[src/rtl/icache_dm.sv]
// Direct-mapped, one-word-per-line instruction cache between IF and the memory controller.
// Optional `ICACHE_FENCE_EN adds fence_i_i, which invalidates every line.
module icache_dm #(
  parameter int unsigned INDEX_BITS = 6
) (
  input  logic        clk,
  input  logic        rst,
  input  logic        pc_valid_i,
  input  logic [31:0] pc_i,
  input  logic        flush_i,
`ifdef ICACHE_FENCE_EN
  input  logic        fence_i_i,
`endif
  output logic        stall_o,
  output logic        inst_valid_o,
  output logic [31:0] inst_o,
  output logic        mc_req_o,
  output logic [31:0] mc_addr_o,
  input  logic        mc_busy_i,
  input  logic [31:0] mc_data_i
);

  localparam int unsigned TAG_BITS = 30 - INDEX_BITS;
  localparam int unsigned Lines    = 1 << INDEX_BITS;

  localparam logic [2:0] StIdle     = 3'd0;
  localparam logic [2:0] StLookup   = 3'd1;
  localparam logic [2:0] StMissReq  = 3'd2;
  localparam logic [2:0] StMissWait = 3'd3;
  localparam logic [2:0] StResp     = 3'd4;

  logic [2:0]          state_q, state_d;
  logic [29:0]         req_q, req_d;
  logic [31:0]         mc_addr_q, mc_addr_d;
  logic                drop_q, drop_d;
  logic                first_q, first_d;
  logic [Lines-1:0]    valid_q;
  logic [TAG_BITS-1:0] tag_mem [Lines];
  logic [31:0]         data_mem [Lines];

  logic [INDEX_BITS-1:0] idx;
  logic [TAG_BITS-1:0]   req_tag;
  logic                  hit, fill, ready, accept, fence_now, rest_state;
  logic [1:0]            unused_pc_lsb;

  assign unused_pc_lsb = pc_i[1:0];
  assign idx        = req_q[INDEX_BITS-1:0];
  assign req_tag    = req_q[29:INDEX_BITS];
  assign hit        = valid_q[idx] && (tag_mem[idx] == req_tag);
  assign rest_state = (state_q == StIdle) || (state_q == StResp);
  // Busy is ignored in the first wait cycle: the controller raises it a cycle after the pulse.
  assign fill       = (state_q == StMissWait) && !first_q && !mc_busy_i;

`ifdef ICACHE_FENCE_EN
  logic fence_pend_q, fence_pend_d;
  assign fence_now    = rest_state && (fence_i_i || fence_pend_q);
  assign fence_pend_d = fence_now ? 1'b0 : (fence_pend_q || fence_i_i);

  always_ff @(posedge clk or posedge rst) begin
    if (rst) fence_pend_q <= 1'b0;
    else     fence_pend_q <= fence_pend_d;
  end
`else
  assign fence_now = 1'b0;
`endif

  assign ready   = (rest_state || ((state_q == StLookup) && hit && !flush_i)) && !fence_now;
  assign stall_o = !ready;
  assign accept  = pc_valid_i && ready && !flush_i;

  always_comb begin
    state_d   = state_q;
    req_d     = accept ? pc_i[31:2] : req_q;
    mc_addr_d = mc_addr_q;
    drop_d    = drop_q;
    first_d   = 1'b0;
    case (state_q)
      StIdle, StResp: state_d = accept ? StLookup : StIdle;
      StLookup: begin
        if (flush_i) begin
          state_d = StIdle;
        end else if (hit) begin
          state_d = accept ? StLookup : StIdle;
        end else begin
          state_d   = StMissReq;
          mc_addr_d = {req_q, 2'b00};
        end
      end
      StMissReq: begin
        state_d = StMissWait;
        first_d = 1'b1;
        if (flush_i) drop_d = 1'b1;
      end
      StMissWait: begin
        if (fill) begin
          // A flush in the completion cycle also discards the response.
          state_d = (drop_q || flush_i) ? StIdle : StResp;
          drop_d  = 1'b0;
        end else if (flush_i) begin
          drop_d = 1'b1;
        end
      end
      default: state_d = StIdle;
    endcase
  end

  always_ff @(posedge clk or posedge rst) begin
    if (rst) begin
      state_q   <= StIdle;
      req_q     <= '0;
      mc_addr_q <= '0;
      drop_q    <= 1'b0;
      first_q   <= 1'b0;
    end else begin
      state_q   <= state_d;
      req_q     <= req_d;
      mc_addr_q <= mc_addr_d;
      drop_q    <= drop_d;
      first_q   <= first_d;
    end
  end

  always_ff @(posedge clk or posedge rst) begin
    if (rst) begin
      valid_q <= '0;
    end else if (fence_now) begin
      valid_q <= '0;
    end else if (fill) begin
      valid_q[idx] <= 1'b1;
    end
  end

  always_ff @(posedge clk) begin
    if (fill) begin
      tag_mem[idx]  <= req_tag;
      data_mem[idx] <= mc_data_i;
    end
  end

  assign inst_valid_o = (((state_q == StLookup) && hit) || (state_q == StResp)) && !flush_i;
  assign inst_o       = inst_valid_o ? data_mem[idx] : 32'h0;
  assign mc_req_o     = (state_q == StMissReq);
  assign mc_addr_o    = mc_addr_q;

endmodule
[config.mk]
export PLATFORM = asap7
export DESIGN_NAME = icache_dm
export DESIGN_NICKNAME = d
export VERILOG_FILES = /design/src/rtl/icache_dm.sv
export SDC_FILE = /design/constraint.sdc
export NUM_CORES = 2
export LEC_CHECK = 0
export BUFFER_PORTS_ARGS = -buffer_cell BUFx4_ASAP7_75t_R
export CORE_MARGIN = 0.75
export CORE_UTILIZATION = 45
export CORNER = WC
export DETAILED_ROUTE_END_ITERATION = 8
export GPL_ROUTABILITY_DRIVEN = 0
export GPL_TIMING_DRIVEN = 0
export PLACE_DENSITY = 0.73
export SKIP_CTS_REPAIR_TIMING = 1
export SLEW_MARGIN = 0
export SYNTH_ARGS = -nofsm -noshare
export SYNTH_HDL_FRONTEND = slang
export SYNTH_SLANG_ARGS = --single-unit
[constraint.sdc]
# times in ps, capacitances in fF
create_clock -name clk -period 1445 [get_ports clk]
set_input_delay 289 -clock clk [delete_from_list [all_inputs] [get_ports clk]]
set_output_delay 289 -clock clk [all_outputs]
set_load 2 [all_outputs]
## After elaboration in Yosys (flattened, before gate mapping)

Memories as Yosys holds them, arrays and structs flattened.
Cells that the tools add are included.

- Register bits after elaboration: 129
- RAM bits: 3584
- Input port bits: 69
- Memories: 2

Memories:

| name | words | bits a word | read ports | clocked after memory_dff | wr ports | line | source |
|---|---|---|---|---|---|---|---|
| data_mem | 64 | 32 | 1 | 0 | 1 | 39 | `logic [31:0] data_mem [Lines];` |
| tag_mem | 64 | 24 | 1 | 0 | 1 | 38 | `logic [TAG_BITS-1:0] tag_mem [Lines];` |

- Order comparisons: 2
- Equality and inequality tests: 6
- Multiplexer cells: 17
- Bitwise operators: 3
- Reductions and logical operators: 21

Operators with widths:

| operator | count |
|---|---|
| 64-bit bitwise OR | 1 |
| 32-bit two-way mux | 1 |
| 24-bit == test | 1 |
| 3-bit case mux with 4 select lines | 1 |
| 1-bit logical AND | 9 |
| 1-bit two-way mux | 8 |
| 6-bit by 7-bit less-than comparator with 1-bit output (second input constant) | 1 |
| 1-bit binary-select mux with 6-bit select | 1 |
| 1-bit demux with 6-bit select | 1 |
| 3-bit by 2-bit == test with 1-bit output (second input constant) | 2 |
| 6-bit by 1-bit greater-or-equal comparator with 1-bit output (second input constant) | 1 |
| 3-bit two-way mux | 2 |
| 1-bit logical NOT | 4 |
| 1-bit logical OR | 4 |
| 2-bit two-way mux | 2 |
| 3-bit by 1-bit == test with 1-bit output (second input constant) | 1 |
| 3-bit == test (second input constant) | 1 |
| 3-bit logical NOT | 1 |
| 3-bit AND reduction | 1 |
| 2-bit != test (second input constant) | 1 |
| 1-bit inverter | 2 |
| 1-bit case mux with 2 select lines | 1 |
| 2-bit nonzero test | 1 |
| 2-bit OR reduction | 1 |

## Depth between registers and ports, before layout

- Depth in word-level cells: 12
- Depth in mapped cells: 19

## Worst setup path after synthesis

OpenSTA, ideal clock, no wires.

- Path kind: register to output
- Start: register req_q[0]
- End: output port inst_o[26]
- Arrival: 849.9 ps
- Slack: 306.1 ps
- Cell stages (with the launch flop): 16
- Path buffers: 5
- Path through: DFFASRHQNx1 BUFx3 BUFx2 OA211x2 OR3x1 AO33x2 AO221x1 OA21x2 OR5x1 OR4x1 OR4x1 BUFx3 OAI22x1 BUFx6f OA211x2 BUFx3

- Longest elaborated chain between the ends: 7
- Elaborated cells between the ends (all ways): 10
- Classes of those cells: eq/ne (1); mux (3); reduce/logical (4); memory (2)

RTL lines:

| item | line | source |
|---|---|---|
| from (decl) | 33 | `logic [29:0] req_q, req_d;` |
| from (signal assigned) | 116 | `req_q <= req_d;` |
| memory read 64 x 24 bit or 1-bit binary-select mux with 6-bit select (tied branches) | - |  |
| 24-bit == test or 1-bit two-way mux (tied branches) | 49 | `assign hit = valid_q[idx] && (tag_mem[idx] == req_tag);` |
| 1-bit logical AND | 49 |  |
| 1-bit logical AND | 140 | `assign inst_valid_o = (((state_q == StLookup) && hit) \|\| (state_q == StResp)) && !flush_i;` |
| 1-bit logical OR | 140 |  |
| 1-bit logical AND | 140 |  |
| 32-bit two-way mux (*) | 141 | `assign inst_o = inst_valid_o ? data_mem[idx] : 32'h0;` |
| to (decl) | 16 | `output logic [31:0] inst_o,` |

Every way passes the cells marked *; elsewhere a longest branch is shown, timed or not. The select of a mux whose other input is x is not followed.

## Final worst setup path

- Start: register req_q[2]
- End: output port inst_o[2]

Same word-level chain as after synthesis.

==> results by group <==
Synth
  • Cell Area, Synth: 0.002365 mm2
  • Synthesis warning total: 1
  • Seq/Total Area, Yosys: 0.4627
  • Count of cell types in the netlist: 49
  • Yosys top cell by area: DFFHQNx1
  • Post-Syn Instances: roughly 17000
  • Count leader, synth: DFFHQNx1
  • Ys async rst share: 0.03474
  • Synth cell count leaders: 3584 x DFFHQNx1, 2409 x AO21x1, 2090 x NOR2x1
  • Top-area cell type share of the netlist area: 0.4420
  • Top cells by area, synth: DFFHQNx1 44%, AO21x1 8.9%, NOR2x1 7.7%
  • Syn_area_per_cell: between 0.1 and 0.15 um2
  • Synth Register Bits: roughly 3700
  • Primary FF master, synth: DFFHQNx1

Worst setup path
  • CP required: around 1200 ps
  • R2R setup slack: between 200 and 300 ps
  • Depth of the most critical reg-to-reg path: 12
  • Critical Path Start: req_q[2]$_DFFE_PP0P_
  • CP Class: register to output pin
  • Worst r2r src: req_q[2]$_DFFE_PP0P_
  • Worst Path Arrival: between 1000 and 1500 ps
  • CP max FO: 10
  • Worst Setup Start Kind: register
  • Setup crit end: inst_o[2]
  • Endpoint type of the worst setup path: output pin
  • Worst R2R End: tag_mem[10][13]$_DFFE_PP_

Power
  • Maximum vdd drop: between 3000 and 4000 uV
  • Leak Pwr: around 34000 nW
  • Pwr Density: 4134 mW/mm2
  • Tot Pwr: ~10 mW

Placement
  • Number of I/O port buffers: 99
  • Hpwl dp: slightly below 80000 um

Timing
  • Maximum operating frequency: roughly 640 MHz
  • Period minus WS final: 1564 ps
  • Slew Viols, Final: 10
  • Slew Limit Headroom: -0.1215
  • Period utilisation layout: 1.082
  • Fin. Hold Viols: 0
  • Hold WS: ~77 ps
  • Count of final setup violators: 34
  • RSZ-0062 raised after global routing: yes
  • Worst-Margin Slew: ~360 ps
  • Clock skew: about 26 ps
  • Final WS setup: -118.6 ps

Detailed routing
  • Routed length per instance: just over 6 um
  • Routed vias/inst: around 11
  • DRT Pass-1 Iters: 6
  • Wire length on M4: around 24000 um
  • M2 WL: between 20000 and 30000 um
  • Final WL: 111800 um
  • Remaining antenna violation count after routing: 0
  • Routed vias: roughly 200k
  • Routed wl M3: just under 50000 um
  • Residual DRC: 0
  • DR iter-0 viols: between 6000 and 7000

Clocking
  • Clock Tree Buf Depth: 4
  • Root Driver: BUFx16f
  • CTS tree: done
  • Cts bufs inserted: 200
  • Clock latency on the worst-skew pair: between 150 and 200 ps
  • Htree depth: 4
  • Clock sinks: between 3000 and 4000
  • Clock transition at the registers of the reported paths: ~22 ps

Floorplanning
  • # IOs: 136
  • Die area: ~0.0055 mm2
  • Die X: roughly 74 um
  • Starting Density: 0.4509
  • Die height: 73.99 um
  • Core Region: approximately 0.0052 mm2
  • Rows: 268

Layout
  • Antenna fix cells: 0
  • P&R area growth vs syn: 7.239%
  • # fillers: between 20000 and 25000
  • Share of cells above drive strength 1: 0.2516
  • Nets: between 15000 and 20000

Global routing
  • Vias in the first global route: around 150k
  • Pin count of the biggest net entering global routing: 34
  • Grt ovf: 0
  • First-pass GRT wire length: 139300 um
  • GRT Total Usage: 0.2326

Worst hold path
  • Min-delay worst type: register to register

Run status
  • Outcome: finished, violations left
  • Failing checks: max-slew violations, negative setup slack

Job
  • Max cap viols: 0
-- how the worst min path moves through the flow --
stage                                          from                         to  cells after the start
after CTS                 tag_mem[12][10]$_DFFE_PP_  tag_mem[12][10]$_DFFE_PP_                      1
after global placement     tag_mem[42][7]$_DFFE_PP_   tag_mem[42][7]$_DFFE_PP_                      1
final                     tag_mem[50][10]$_DFFE_PP_  tag_mem[50][10]$_DFFE_PP_                      1
after detailed placement  tag_mem[12][10]$_DFFE_PP_  tag_mem[12][10]$_DFFE_PP_                      1
after global routing      tag_mem[36][16]$_DFFE_PP_  tag_mem[36][16]$_DFFE_PP_                      1
after floorplan           tag_mem[12][19]$_DFFE_PP_  tag_mem[12][19]$_DFFE_PP_                      1
-- layer usage --
layer / part of all wire / vias up / global-route usage
M7: 0.0030 / - / 0.004427
M6: 0.0059 / 72 / 0.003750
M5: 0.095 / 526 / 0.1238
M4: 0.21 / 5283 / 0.1398
M3: 0.44 / 27880 / 0.4431
M2: 0.25 / 108400 / 0.4406
M1: - / 59340 / -
-- cell usage in the layout, fill, tap and decap left out, types with 571 or more instances in the layout --
| cell | Yosys | layout |
|---|---|---|
| NOR2x1 | 2090 | 2088 |
| AND2x2 | 575 | 571 |
| AOI21x1 | 807 | 807 |
| AND3x1 | 616 | 610 |
| DFFHQNx1 | 3584 | 3584 |
| BUFx2 | 1791 | 1616 |
| OAI22x1 | 1176 | 1176 |
| AO21x1 | 2409 | 2409 |
| NAND2x1 | 957 | 956 |
| OA21x2 | 871 | 871 |
-- metrics by stage --
| step | utilization | instances | worst slack [ps] | instance area, um2 | setup TNS, ps |
|---|---|---|---|---|---|
| 2_1_floorplan | - | 17010 | 306.1 | 2370 | 0 |
| 3_3_place_gp | 0.4584 | 17920 | -146.4 | 2404 | -4301 |
| 3_5_place_dp | 0.4587 | 17920 | -144.3 | 2405 | -4246 |
| 4_1_cts | 0.4800 | 18280 | -359.5 | 2517 | -11560 |
| 5_1_grt | 0.4836 | 18320 | -90.44 | 2536 | -2672 |
| 6_report | 0.4836 | 18320 | -118.6 | 2536 | -3278 |
-- layout make-up --
type                            instances  area [um2]  area share
Multi-Input combinational cell      10980        1116      0.4399
Sequential cell                      3713        1094      0.4314
Buffer                               1925       158.5     0.06251
Clock buffer                          320       107.2     0.04226
Tap cell                              806       23.50    0.009269
Timing Repair Buffer                  141       14.70    0.005796
Inverter                              264       11.69    0.004611
Tie cell                              131       5.730    0.002260
Clock inverter                         42       4.870    0.001920
-- worst max-delay path, stage by stage (launching register included) --
cell         delay [ps]
DFFASRHQNx1         104
BUFx12f              41
INVx3                38
OR3x1                50
BUFx4f               66
BUFx6f               59
BUFx2                93
BUFx3               102
BUFx3               124
OAI22x1              43
OR4x1                94
AO221x1              56
OA211x2              60
BUFx3                34
BUFx4                40
-- where the power goes --
part           internal (mW)  switching [mW]
Combinational           1.83            2.85
Sequential              3.19           0.363
Clock                   1.31           0.905
Total                   6.33            4.12
-- registers in the layout, indices dropped and copies added (netlist names) --
register,count
tag_mem,1536
data_mem,2048
req_q,30
valid_q,64
first_q,1
mc_addr_o,30
drop_q,1
state_q,3
-- cells by family after synthesis --
kind of cell | synth area share
buf+inv | 0.06581
compound gates | 0.2845
xor+xnor | 0.0005426
other cells | 0.00003700
flops | 0.4627
simple gates | 0.1864
Power figures use the tool's default switching activity.
